### config.mk
export PLATFORM = asap7
export DESIGN_NAME = gain_scale_sat_flat
export DESIGN_NICKNAME = d
export VERILOG_FILES = /design/src/rtl/gain_scale_sat_if.sv /design/src/rtl/gain_scale_sat.sv /design/src/flat_wrapper.sv
export SDC_FILE = /design/constraint.sdc
export NUM_CORES = 1
export LEC_CHECK = 0
export BUFFER_PORTS_ARGS = -buffer_cell BUFx4_ASAP7_75t_R
export CORE_ASPECT_RATIO = 0.6
export CORE_MARGIN = 1
export CORE_UTILIZATION = 55
export CORNER = BC
export DETAILED_ROUTE_END_ITERATION = 6
export HOLD_SLACK_MARGIN = 6.0
export PLACE_DENSITY = 0.75
export SETUP_SLACK_MARGIN = 50.0
export SLEW_MARGIN = 5
export SYNTH_ARGS = -nofsm -noshare
export SYNTH_HDL_FRONTEND = slang
export SYNTH_SLANG_ARGS = --single-unit
export TNS_END_PERCENT = 5
### constraint.sdc
# times in ps, capacitances in fF
create_clock -name clk -period 870 [get_ports clk]
set_input_delay 130.5 -clock clk [delete_from_list [all_inputs] [get_ports clk]]
set_output_delay 130.5 -clock clk [all_outputs]
set_load 0.5 [all_outputs]
### src/rtl/gain_scale_sat_if.sv
// Valid/ready bundle for gain_scale_sat: sample+gain in, saturated result out.
// slave is the block side, master is the driver/consumer side.
interface gain_scale_sat_if #(
    parameter int A_W   = 16,
    parameter int G_W   = 16,
    parameter int OUT_W = 16
);
    logic                    in_valid;
    logic                    in_ready;
    logic signed [A_W-1:0]   in_a;
    logic        [G_W-1:0]   in_g;
    logic                    out_valid;
    logic                    out_ready;
    logic signed [OUT_W-1:0] out_y;
    logic                    out_sat;

    modport slave (
        input  in_valid, in_a, in_g, out_ready,
        output in_ready, out_valid, out_y, out_sat
    );

    modport master (
        output in_valid, in_a, in_g, out_ready,
        input  in_ready, out_valid, out_y, out_sat
    );
endinterface

### src/rtl/gain_scale_sat.sv
// Two-stage signed*unsigned gain, arithmetic shift and saturation.
// Define GAIN_SCALE_ROUND_EN to round half up before the shift.
module gain_scale_sat #(
    parameter int A_W   = 16,
    parameter int G_W   = 16,
    parameter int SHIFT = 8,
    parameter int OUT_W = 16
) (
    input logic             clk,
    input logic             rst_n,
    gain_scale_sat_if.slave io
);
    localparam int P_W = A_W + G_W + 1;
    localparam int S_W = P_W + 1;

    localparam logic signed [S_W-1:0] MAX_V =
        {{(S_W-OUT_W+1){1'b0}}, {(OUT_W-1){1'b1}}};
    localparam logic signed [S_W-1:0] MIN_V =
        {{(S_W-OUT_W+1){1'b1}}, {(OUT_W-1){1'b0}}};

`ifdef GAIN_SCALE_ROUND_EN
    localparam int RND_SH = (SHIFT > 0) ? SHIFT - 1 : 0;
    localparam logic signed [S_W-1:0] RND_V =
        (SHIFT > 0) ? (S_W'(1) <<< RND_SH) : '0;
`else
    localparam logic signed [S_W-1:0] RND_V = '0;
`endif

    logic signed [P_W-1:0]   prod_d;
    logic signed [P_W-1:0]   prod_q;
    logic                    s1_valid_q;
    logic                    out_valid_q;
    logic                    out_sat_d;
    logic                    out_sat_q;
    logic signed [OUT_W-1:0] out_y_d;
    logic signed [OUT_W-1:0] out_y_q;
    logic                    s1_adv;
    logic                    s2_adv;
    logic signed [S_W-1:0]   ext_s;
    logic signed [S_W-1:0]   rnd_s;
    logic signed [S_W-1:0]   shf_s;

    // Gain gets a zero MSB so it is never read as negative.
    assign prod_d = P_W'($signed(io.in_a))
                  * P_W'($signed({1'b0, io.in_g}));

    assign s2_adv = !out_valid_q || io.out_ready;
    assign s1_adv = !s1_valid_q || s2_adv;

    assign io.in_ready  = s1_adv;
    assign io.out_valid = out_valid_q;
    assign io.out_y     = out_y_q;
    assign io.out_sat   = out_sat_q;

    assign ext_s = S_W'(prod_q);
    assign rnd_s = ext_s + RND_V;
    assign shf_s = rnd_s >>> SHIFT;

    always_comb begin
        out_sat_d = 1'b0;
        out_y_d   = OUT_W'(shf_s);
        if (shf_s > MAX_V) begin
            out_sat_d = 1'b1;
            out_y_d   = OUT_W'(MAX_V);
        end else if (shf_s < MIN_V) begin
            out_sat_d = 1'b1;
            out_y_d   = OUT_W'(MIN_V);
        end
    end

    always_ff @(posedge clk or negedge rst_n) begin
        if (!rst_n) begin
            s1_valid_q <= 1'b0;
            prod_q     <= '0;
        end else if (s1_adv) begin
            s1_valid_q <= io.in_valid;
            if (io.in_valid) begin
                prod_q <= prod_d;
            end
        end
    end

    always_ff @(posedge clk or negedge rst_n) begin
        if (!rst_n) begin
            out_valid_q <= 1'b0;
            out_sat_q   <= 1'b0;
            out_y_q     <= '0;
        end else if (s2_adv) begin
            out_valid_q <= s1_valid_q;
            if (s1_valid_q) begin
                out_y_q   <= out_y_d;
                out_sat_q <= out_sat_d;
            end
        end
    end
endmodule

### src/flat_wrapper.sv
// flat-port wrapper written by rule: the top's interface ports become plain ports
module gain_scale_sat_flat 
#(
    parameter int A_W   = 16,
    parameter int G_W   = 16,
    parameter int SHIFT = 8,
    parameter int OUT_W = 16
)
  (clk, rst_n, io_in_valid, io_in_a, io_in_g, io_out_ready, io_in_ready, io_out_valid, io_out_y, io_out_sat);
  gain_scale_sat_if #(.A_W(A_W), .G_W(G_W), .OUT_W(OUT_W)) io_i ();
  input logic clk;
  input logic rst_n;
  input wire logic [$bits(io_i.in_valid)-1:0] io_in_valid;
  input wire logic [$bits(io_i.in_a)-1:0] io_in_a;
  input wire logic [$bits(io_i.in_g)-1:0] io_in_g;
  input wire logic [$bits(io_i.out_ready)-1:0] io_out_ready;
  output wire logic [$bits(io_i.in_ready)-1:0] io_in_ready;
  output wire logic [$bits(io_i.out_valid)-1:0] io_out_valid;
  output wire logic [$bits(io_i.out_y)-1:0] io_out_y;
  output wire logic [$bits(io_i.out_sat)-1:0] io_out_sat;
  assign io_i.in_valid = io_in_valid;
  assign io_i.in_a = io_in_a;
  assign io_i.in_g = io_in_g;
  assign io_i.out_ready = io_out_ready;
  assign io_in_ready = io_i.in_ready;
  assign io_out_valid = io_i.out_valid;
  assign io_out_y = io_i.out_y;
  assign io_out_sat = io_i.out_sat;
  gain_scale_sat #(.A_W(A_W), .G_W(G_W), .SHIFT(SHIFT), .OUT_W(OUT_W)) u_core (.clk(clk), .rst_n(rst_n), .io(io_i));
endmodule
# Word level (Yosys, flattened, before mapping)
# Cells that the tools add are included.
# totals
out_inout_bits	19
in_bits	36
regBits	52
word_cells	18
# classes
n_lt_le_gt_ge	2
muxes	4
reduce_logical	6
multipliers	1
# op_table
op	count
$mul A16 B17 Y33	1
$mux W16	2
$gt A25 B16 Y1 const B	1
$lt A25 B16 Y1 const B	1
$reduce_and A2 Y1	2
$logic_not A1 Y1	2
$logic_or A1 B1 Y1	2
$mux W1	2

# Longest topological paths before layout
# Gate-level depths: netlist (run 1).
# depth
depth_word	4
ltp_mapped	30
ltp_nobuf	28

# Worst setup path after synthesis (run 1)
# Ideal clock, no wire load.
# synth_timing
path_kind	input to register
startpoint	in io_in_g[0]
endpoint	reg u_core.prod_q[31]
n_path_buf	2
t_arrival_ps	800.5
cell_stages	26
setup_slack_ps	54.9
setup_ps	14.7
required_time_ps	855.3
path_cell_list	BUFx2 -> BUFx2 -> AND2x2 -> FAx1 -> INVx1 -> FAx1 -> INVx1 -> AND3x2 -> FAx1 -> XOR2x2 -> FAx1 -> OR5x1 -> OA211x2 -> OA21x2 -> INVx1 -> FAx1 -> MAJx2 -> MAJx2 -> OA21x2 -> OA21x2 -> OA21x2 -> OA211x2 -> OA21x2 -> OR3x1 -> XNOR2x2 -> OA21x2
# synth_between
elab_chain_len	1
# synth_lines
item	line	source
from (decl)	flat_wrapper.sv:15	input wire logic [$bits(io_i.in_g)-1:0] io_in_g;
$mul A16 B17 Y33	gain_scale_sat.sv:45	* P_W'($signed({1'b0, io.in_g}));
to (signal assigned)	gain_scale_sat.sv:78	prod_q <= prod_d;
to (decl)	gain_scale_sat.sv:30	logic signed [P_W-1:0] prod_q;
# Every way passes these cells.
# A chain may end at the register's enable or synchronous reset.

# Final worst setup path (run 1)
# layout_timing
startpoint	in io_in_g[1]
endpoint	reg u_core.prod_q[31]
# The elaborated chain is that of the path after synthesis.

==> run_results.csv, run 1 <==
group,metric,value,unit
run_status,status,"finished clean",
floorplanning,fp.dieArea,354.2,um2
logic_synthesis,synth_compound_area_frac,0.1111,
sta,clock.fmax,1275,MHz
logic_synthesis,syn_area,154.5,um2
clock_tree,cts-resized-gates,0,
route,remaining_drc_errors,0,
setup_path,crit_arrival,808,ps
sta,skew,2.532,ps
clock_tree,htree_levels,2,
logic_synthesis,syn_inst,1394,
logic_synthesis,synth_ff_type,"DFFASRHQNx1",
setup_path,reg2reg_from,"u_core.s1_valid_q",
clock_tree,cts.sink_count,44,
setup_path,cpPeakStageDelay,42,ps
worst_hold_path,hp-class,"reg2reg",
logic_synthesis,synthXorXnorAreaFrac,0.1071,
finish,drive_above_1_share,0.3573,
clock_tree,clkLatencyLatePin,38,ps
logic_synthesis,syn_area_per_cell,0.1109,um2
route,wl_m2,1138,um
sta,worstMarginPinSlew,217.9,ps
worst_hold_path,hold_depth,1,
logic_synthesis,ys_types,41,
finish,antenna_cells,0,
route,routedWlPerCell,1.927,um
clock_tree,hold_buffers,0,
place,dp_hpwl,2502,um
global_route,grt_pass1_wl,5001,um
floorplanning,io_pins,55,
setup_path,r2r_slack,580,ps
floorplanning,start_util,0.5638,
place,portBuffers,54,
logic_synthesis,synth_seq_area_share,0.1079,
setup_path,cp.required,894,ps
logic_synthesis,synth-seq-cells,44,
clock_tree,cts_tree,"built",
worst_hold_path,hp-start,"u_core.io.out_sat",
setup_path,worstSetupPathType,"in2reg",
setup_path,crit_fanout,23,
setup_path,cp_top_family,"compound AO/OA/AOI/OAI gates",
clock_tree,clk_pin_slew,13,ps
clock_tree,cts_root_buf,"BUFx8",
floorplanning,coreArea,274.1,um2
floorplanning,rows,47,
finish,multi_input_area,117.1,um2
setup_path,r2r_cells,6,
sta,holdWs,39.64,ps
clock_tree,cts_made_buffers,5,
global_route,track_usage,0.1048,
finish,nNetsFinal,1658,
logic_synthesis,ys_warn_count,1,
sta,setup_viol,0,
setup_path,cp.buffers_inverters,3,
finish,area_delta_synth_final,4.274,%
place,gp_congestion,0.5794,
floorplanning,die_x,23.64,um
route,totalWireLength,2943,um
finish,fill_cells,1470,
route,wl_m4,384,um
clock_tree,cts_buffer_depth,2,
route,vias,10620,
sta,rsz0062_at_grt,"no",
floorplanning,die_height,14.98,um
sta,drv_slew,0,
finish,final_cell_mix,"345 x INVx1, 245 x AND2x2, 190 x FAx1, 63 x XNOR2x2, 57 x NOR2x1",
job,cap_violations,0,
route,firstDrtPassIters,4,
sta,max_slew_margin,0.3191,
route,routed_via_density,6.957,
sta,fin_crit,784.1,ps
setup_path,cp-start-kind,"input pin",
sta,setup_tns,0,ps
logic_synthesis,synthArstFlopShare,1.000,
setup_path,worstSetupEndpointType,"flip-flop",
place,placedCellCount,1517,
clock_tree,postCtsSetupBuffers,0,
route,antenna_left,0,
setup_path,rr_endpoint,"u_core.prod_q[30]",
worst_hold_path,min_to,"u_core.io.out_sat",
route,wl_m3,1376,um
finish,fin_cells,1527,
logic_synthesis,synth_comb_area_leader,"adder cells",
setup_path,crit_path_frequent_cell,"OA21x2",
setup_path,cp_slowest_cell,"FAx1",
route,drt_iter0_markers,314,
logic_synthesis,synth-simple-area-share,0.2657,
logic_synthesis,synth_fa_ha_area_frac,0.2739,
global_route,grt_pass1_vias,10300,
sta,hold_viol_final,0,
global_route,overflow,0,
finish,seqCellArea,16.68,um2
global_route,grt_max_degree,45,
sta,finalCritPeriodShare,0.9013,
finish,layout_commonest_cell,"INVx1",
layer usage:
| metal | share of wire | global-route usage |
|---|---|---|
| M2 | 0.39 | 0.2808 |
| M4 | 0.13 | 0.02324 |
| M7 | 0 | 0 |
| M6 | 0 | 0 |
| M5 | 0.015 | 0.009385 |
| M3 | 0.47 | 0.1974 |
flip-flops by register name, summed over array words and instances, names as in the netlist:
register and flops:
u_core.s1_valid_q 1, u_core.prod_q 25, u_core.io.out_y 16, u_core.io.out_sat 1, u_core.io.out_valid 1
cell type report:
type | instances | share of cell area
multi-input cells | 928 | 0.7267
clock buffers | 6 | 0.006514
repair buffers | 64 | 0.03963
inverters | 345 | 0.09364
clock inverters | 2 | 0.001086
well taps | 94 | 0.01701
flip-flops and latches | 44 | 0.1035
tie cells | 44 | 0.01194
Yosys cell counts (32+ instances only):
library cell  number  area share
XOR2x2            38       0.039
AND3x1            34       0.019
NAND2x1           44       0.025
INVx1            345       0.098
FAx1             190        0.25
XNOR2x2           63       0.065
AOI21x1           32       0.024
AO21x1            40       0.023
AND2x2           245        0.14
DFFASRHQNx1       44        0.11
BUFx2             74       0.035
NOR2x1            57       0.032
worst register-to-register path: stages, from the launching register on:
cell	delay, ps
DFFASRHQNx1	53
OR3x1	41
NAND2x1	101
NOR2x1	31
AND3x1	20
AOI221x1	10
OA211x2	22
metrics by stage:
stage	util	setup WS, ps	area, um2
2_1_floorplan	-	54.87	156.4
3_3_place_gp	0.5828	26.06	159.8
3_5_place_dp	0.5828	17.84	159.8
4_1_cts	0.5873	56.18	161.0
5_1_grt	0.5879	69.77	161.2
6_report	0.5879	85.88	161.2
logic make-up after synthesis:
logic type | after synthesis
AO/OA/AOI/OAI | 149
AND/OR/NAND/NOR | 459
buffers and inverters | 421
other | 1
adder cells (fa/ha/maj) | 217
XOR/XNOR | 103
flip-flops | 44
how the worst max path moves through the flow:
stage                    start                 to  slack [ps]  cells past startpoint
finish              io_in_g[1]  u_core.prod_q[31]          86                     29
global route        io_in_g[1]  u_core.prod_q[31]          70                     27
CTS                 io_in_g[1]  u_core.prod_q[31]          56                     25
floorplan           io_in_g[0]  u_core.prod_q[31]          55                     26
detailed placement  io_in_g[1]  u_core.prod_q[31]          18                     25
global placement    io_in_g[1]  u_core.prod_q[31]          26                     25
Power of run 1 is not shown: default switching activity piles up to over one toggle a cycle in this logic, so the estimate is an artifact.
==> inputs of run 2 (changes only) <==
==> constraint.sdc (replaced) <==
# times in ps, capacitances in fF
create_clock -name clk -period 870 [get_ports clk]
set_input_delay 87 -clock clk [delete_from_list [all_inputs] [get_ports clk]]
set_output_delay 87 -clock clk [all_outputs]
set_load 5 [all_outputs]
==> run 2 against run 1 <==
Effect of this change:
- highest routed layer is now M6
- die area is the same
- utilization shrank 0.12 points
- setup slack lost 18 ps
- critical endpoint unchanged
- fmax shrank 2.3%
- register-to-register slack gained 4 ps
- sequential share of layout area is essentially flat
- clock-buffer cell count shrank 1
- cell count shrank 0.20%
- via count grew 0.22%
- critical path depth shrank 2
==> run_results.csv, run 2 (synthesis gave the netlist of run 1 again) <==
group,metric,value,unit
setup_path,worstSetupEndpointType,"flip-flop",
finish,drive_above_1_share,0.3559,
finish,seqCellArea,16.68,um2
route,wl_m2,1106,um
clock_tree,cts_buffer_depth,2,
clock_tree,cts.sink_count,44,
run_status,status,"finished clean",
floorplanning,rows,47,
floorplanning,die_height,14.98,um
route,routedWlPerCell,1.926,um
place,portBuffers,54,
setup_path,cp-start-kind,"input pin",
sta,clock.fmax,1246,MHz
sta,setup_viol,0,
clock_tree,clkLatencyLatePin,37,ps
job,cap_violations,0,
route,vias,10650,
setup_path,crit_fanout,22,
global_route,grt_pass1_vias,10320,
floorplanning,die_x,23.64,um
setup_path,crit_arrival,825,ps
route,routed_via_density,6.986,
clock_tree,htree_levels,2,
finish,layout_commonest_cell,"INVx1",
finish,top_register,"u_core.prod_q",
global_route,overflow,0,
sta,worstMarginPinSlew,215.0,ps
place,dp_hpwl,2497,um
place,gp_congestion,0.5915,
finish,area_delta_synth_final,4.066,%
clock_tree,cts-resized-gates,0,
route,remaining_drc_errors,0,
floorplanning,start_util,0.5638,
clock_tree,hold_buffers,0,
sta,setup_tns,0,ps
route,drt_iter0_markers,288,
global_route,grt_max_degree,45,
finish,fill_cells,1457,
route,wl_m3,1347,um
sta,hold_viol_final,0,
finish,antenna_cells,0,
clock_tree,cts_made_buffers,5,
clock_tree,cts_root_buf,"BUFx8",
finish,largest_reg_flops,25,
global_route,track_usage,0.1053,
route,wl_m4,427,um
finish,multi_input_area,117.1,um2
sta,rsz0062_at_grt,"no",
setup_path,worstSetupPathType,"in2reg",
finish,nNetsFinal,1656,
global_route,grt_pass1_wl,4996,um
route,firstDrtPassIters,4,
sta,finalCritPeriodShare,0.9224,
clock_tree,clk_pin_slew,13,ps
clock_tree,cts_tree,"built",
sta,fin_crit,802.5,ps
route,totalWireLength,2935,um
worst_hold_path,hp-class,"reg2reg",
floorplanning,fp.dieArea,354.2,um2
finish,final_cell_mix,"345 x INVx1, 245 x AND2x2, 190 x FAx1, 63 x XNOR2x2, 57 x NOR2x1",
sta,skew,1.695,ps
sta,max_slew_margin,0.3282,
floorplanning,io_pins,55,
clock_tree,postCtsSetupBuffers,0,
sta,drv_slew,0,
route,antenna_left,0,
floorplanning,coreArea,274.1,um2
setup_path,cp.required,893,ps
==> run 2: cell count changes in the layout (fill, tap and decap cells not counted) <==
cell	previous run	this run
BUFx3	10	7
BUFx6f	0	1
BUFx8	6	5
INVx3	1	2
INVx5	1	0
==> run 2: final timing paths <==
kind                                     endpoint               from  slack [ps]  cells after the start
max in group asynchronous       u_core.prod_q[23]              rst_n         784                      1
min in group asynchronous       u_core.prod_q[29]              rst_n          58                      1
worst max-delay path            u_core.prod_q[31]         io_in_g[1]          67                     27
worst max register to register  u_core.prod_q[30]  u_core.s1_valid_q         584                      6
worst min register to register  u_core.io.out_sat  u_core.io.out_sat          39                      1
worst min-delay path            u_core.io.out_sat  u_core.io.out_sat          39                      1
==> run 2: layout make-up <==
type,instances,area share
sequential,44,0.1037
clock inverter,2,0.0009065
tie,44,0.01197
timing repair buffer,62,0.03898
clock buffer,5,0.005439
inverter,345,0.09383
tap,94,0.01704
multi-input combinational,928,0.7281
==> run 2: per-layer routing <==
metal  vias to the layer above  GRT usage  share of wire
M4                          71    0.02924           0.15
M6                           0          0        0.00034
M2                        6036     0.2770           0.38
M7                           -          0              0
M3                         781     0.1964           0.46
M1                        3757          -              -
M5                           2    0.01225          0.018
==> run 2: metrics by stage <==
stage | cells | worst slack (ps) | area [um2] | hold WS, ps | utilization
after floorplan | 1437 | 98.37 | 156.4 | 37.25 | -
after global placement | 1514 | 41.21 | 159.5 | 38.62 | 0.5819
after detailed placement | 1514 | 28.96 | 159.5 | 38.64 | 0.5819
after CTS | 1521 | 65.96 | 160.5 | 38.86 | 0.5856
after global routing | 1524 | 50.76 | 160.8 | 39.98 | 0.5868
final | 1524 | 67.47 | 160.8 | 38.69 | 0.5868
==> run 2: critical path, cell delays in order <==
cell and delay (ps):
BUFx4 16, BUFx3 25, AND2x2 24, FAx1 27, INVx1 14, FAx1 41, BUFx3 23, INVx1 21
AND3x2 32, FAx1 49, XOR2x2 34, FAx1 91, OR5x1 46, OA211x2 27, OA21x2 15, INVx1 9
FAx1 20, MAJx2 28, MAJx2 22, OA21x2 20, OA21x2 21, OA21x2 21, OA211x2 26, OA21x2 20
OR3x1 21, XNOR2x2 21, OA21x2 14
Power of run 2 is left out for the same reason.
==> inputs of run 3 (changes only) <==
Settings changed: ABC_AREA set to 1.
==> run 3 against run 2 <==
Effect of this change:
- cell count is 0.72% lower
- first-iteration DRC count is 28% lower
- hold slack better by 2.1 ps
- largest cell class unchanged
- clock-buffer cell count is 3 higher
- synthesized area is 3.5% lower
- highest routed layer is now M5
- clock skew is 0.71 ps higher
- setup slack better by 59 ps
==> run_results.csv, run 3 <==
group,metric,value,unit
setup_path,crit_path_start,"io_in_a[2]",
logic_synthesis,synthArstFlopShare,1.000,
floorplanning,coreArea,263.6,um2
global_route,grt_pass1_vias,9939,
sta,fin_crit,743.4,ps
setup_path,reg2reg_from,"u_core.io.out_valid",
finish,drive_above_1_share,0.3019,
route,totalWireLength,2762,um
sta,setup_viol,0,
place,dp_hpwl,2402,um
run_status,status,"finished clean",
clock_tree,cts_made_buffers,5,
floorplanning,start_util,0.5656,
setup_path,r2r_cells,7,
setup_path,r2r_slack,610,ps
global_route,globalRoutem2Util,0.2682,
clock_tree,hold_buffers,0,
clock_tree,cts-resized-gates,0,
clock_tree,cts.sink_count,44,
sta,fin_ws,126.6,ps
finish,final_core_util,0.5929,
global_route,grt_max_degree,45,
worst_hold_path,hold_depth,1,
route,remaining_drc_errors,0,
clock_tree,clk_pin_slew,18,ps
logic_synthesis,yosysTopAreaCell,"FAx1",
setup_path,cpPeakStageDelay,69,ps
setup_path,cp-start-kind,"input pin",
route,routed_via_density,6.515,
route,firstDrtPassIters,4,
clock_tree,cts_root_buf,"BUFx4",
worst_hold_path,min_to,"u_core.prod_q[13]",
sta,max_slew_margin,0.5823,
logic_synthesis,synthTopCellsByCount,"372 x INVx1, 248 x AND2x2, 190 x FAx1",
finish,final_cell_mix,"372 x INVx1, 248 x AND2x2, 190 x FAx1, 94 x XOR2x2, 90 x NOR2x1",
clock_tree,cts_buffer_depth,2,
finish,layout_commonest_cell,"INVx1",
logic_synthesis,ys_types,36,
sta,hold_viol_final,0,
sta,finalCritPeriodShare,0.8545,
finish,top_register,"u_core.prod_q",
logic_synthesis,synth-seq-cells,44,
global_route,track_usage,0.1061,
sta,clock.fmax,1345,MHz
logic_synthesis,yosysMostFrequentCell,"INVx1",
finish,nNetsFinal,1646,
floorplanning,fp.dieArea,343.0,um2
logic_synthesis,synthTopCellsByArea,"FAx1 26%, AND2x2 15%, DFFASRHQNx1 11%, INVx1 11%, XOR2x2 10%",
place,gp_congestion,0.5951,
setup_path,cp.required,898,ps
logic_synthesis,syn_inst,1363,
finish,area_delta_synth_final,4.831,%
setup_path,worstSetupPathType,"in2reg",
global_route,grt_pass1_wl,4752,um
setup_path,rr_endpoint,"u_core.prod_q[18]",
global_route,overflow,0,
logic_synthesis,synth_ff_type,"DFFASRHQNx1",
sta,setup_tns,0,ps
route,routedWlPerCell,1.826,um
setup_path,cp_slowest_cell,"FAx1",
floorplanning,die_x,23.25,um
floorplanning,rows,46,
finish,antenna_cells,0,
sta,worstMarginPinSlew,133.7,ps
floorplanning,die_height,14.75,um
setup_path,worstSetupEndpointType,"flip-flop",
logic_synthesis,syn_area,149.1,um2
clock_tree,clkLatencyLatePin,43,ps
setup_path,crit_arrival,772,ps
sta,skew,2.401,ps
sta,rsz0062_at_grt,"no",
logic_synthesis,synth_seq_area_share,0.1119,
worst_hold_path,hp-class,"reg2reg",
clock_tree,htree_levels,2,
place,place_ws,85.42,ps
global_route,gr-usage-m4,0.03826,
route,vias,9857,
sta,drv_slew,0,
global_route,use_m3,0.2033,
setup_path,crit_fanout,17,
logic_synthesis,yosysTopAreaCellShare,0.2601,
clock_tree,cts_tree,"built",
global_route,top_usage_layer,"M2",
floorplanning,io_pins,55,
clock_tree,postCtsSetupBuffers,0,
logic_synthesis,syn_area_per_cell,0.1094,um2
logic_synthesis,ys_warn_count,1,
route,antenna_left,0,
job,cap_violations,0,
finish,largest_reg_flops,25,
route,drt_iter0_markers,207,
place,portBuffers,54,
worst_hold_path,hp-start,"u_core.prod_q[13]",
## run 3: final cells by class
class | instances | area, um2
Tap cell | 92 | 2.683
Tie cell | 44 | 1.925
Multi-Input combinational cell | 896 | 112.1
Timing Repair Buffer | 56 | 5.686
Sequential cell | 44 | 16.68
Clock buffer | 8 | 0.8311
Inverter | 373 | 16.33
Fill cell | 1494 | 107.3
## run 3: layer usage
metal | up-vias | wire [um] | share of wire
M7 | - | 0 | 0
M6 | 0 | 0 | 0
M5 | 0 | 31 | 0.011
M4 | 41 | 383 | 0.14
M3 | 582 | 1301 | 0.47
M2 | 5663 | 1045 | 0.38
M1 | 3571 | - | -
## run 3: logic make-up after synthesis
group / count (synthesis) / synth area share
other: 1 / 0.0002934
AO/OA/AOI/OAI: 140 / 0.1023
buffers and inverters: 422 / 0.1356
flip-flops: 44 / 0.1119
XOR/XNOR: 108 / 0.1169
AND/OR/NAND/NOR: 457 / 0.2721
adder cells (fa/ha/maj): 191 / 0.2610
## run 3: critical path: cells and delay by family
| family | cells | cell delay, ps |
|---|---|---|
| XOR/XNOR | 3 | 80 |
| AO/OA/AOI/OAI | 9 | 157 |
| adder cells (fa/ha/maj) | 5 | 219 |
| buffers and inverters | 6 | 101 |
| AND/OR/NAND/NOR | 8 | 119 |
## run 3: worst max-delay path by stage
stage / cells after the start / end
floorplan: 32 / u_core.prod_q[31]
finish: 31 / u_core.prod_q[31]
detailed placement: 31 / u_core.prod_q[31]
global route: 31 / u_core.prod_q[31]
CTS: 31 / u_core.prod_q[31]
global placement: 31 / u_core.prod_q[31]
## run 3: through the flow
step	hold slack (ps)	cells	cell area, um2
floorplan	38.46	1406	151.0
global placement	40.12	1505	155.5
detailed placement	39.82	1505	155.5
CTS	40.70	1513	156.3
global route	42.40	1513	156.3
finish	40.77	1513	156.3
Power of run 3 is left out for the same reason.
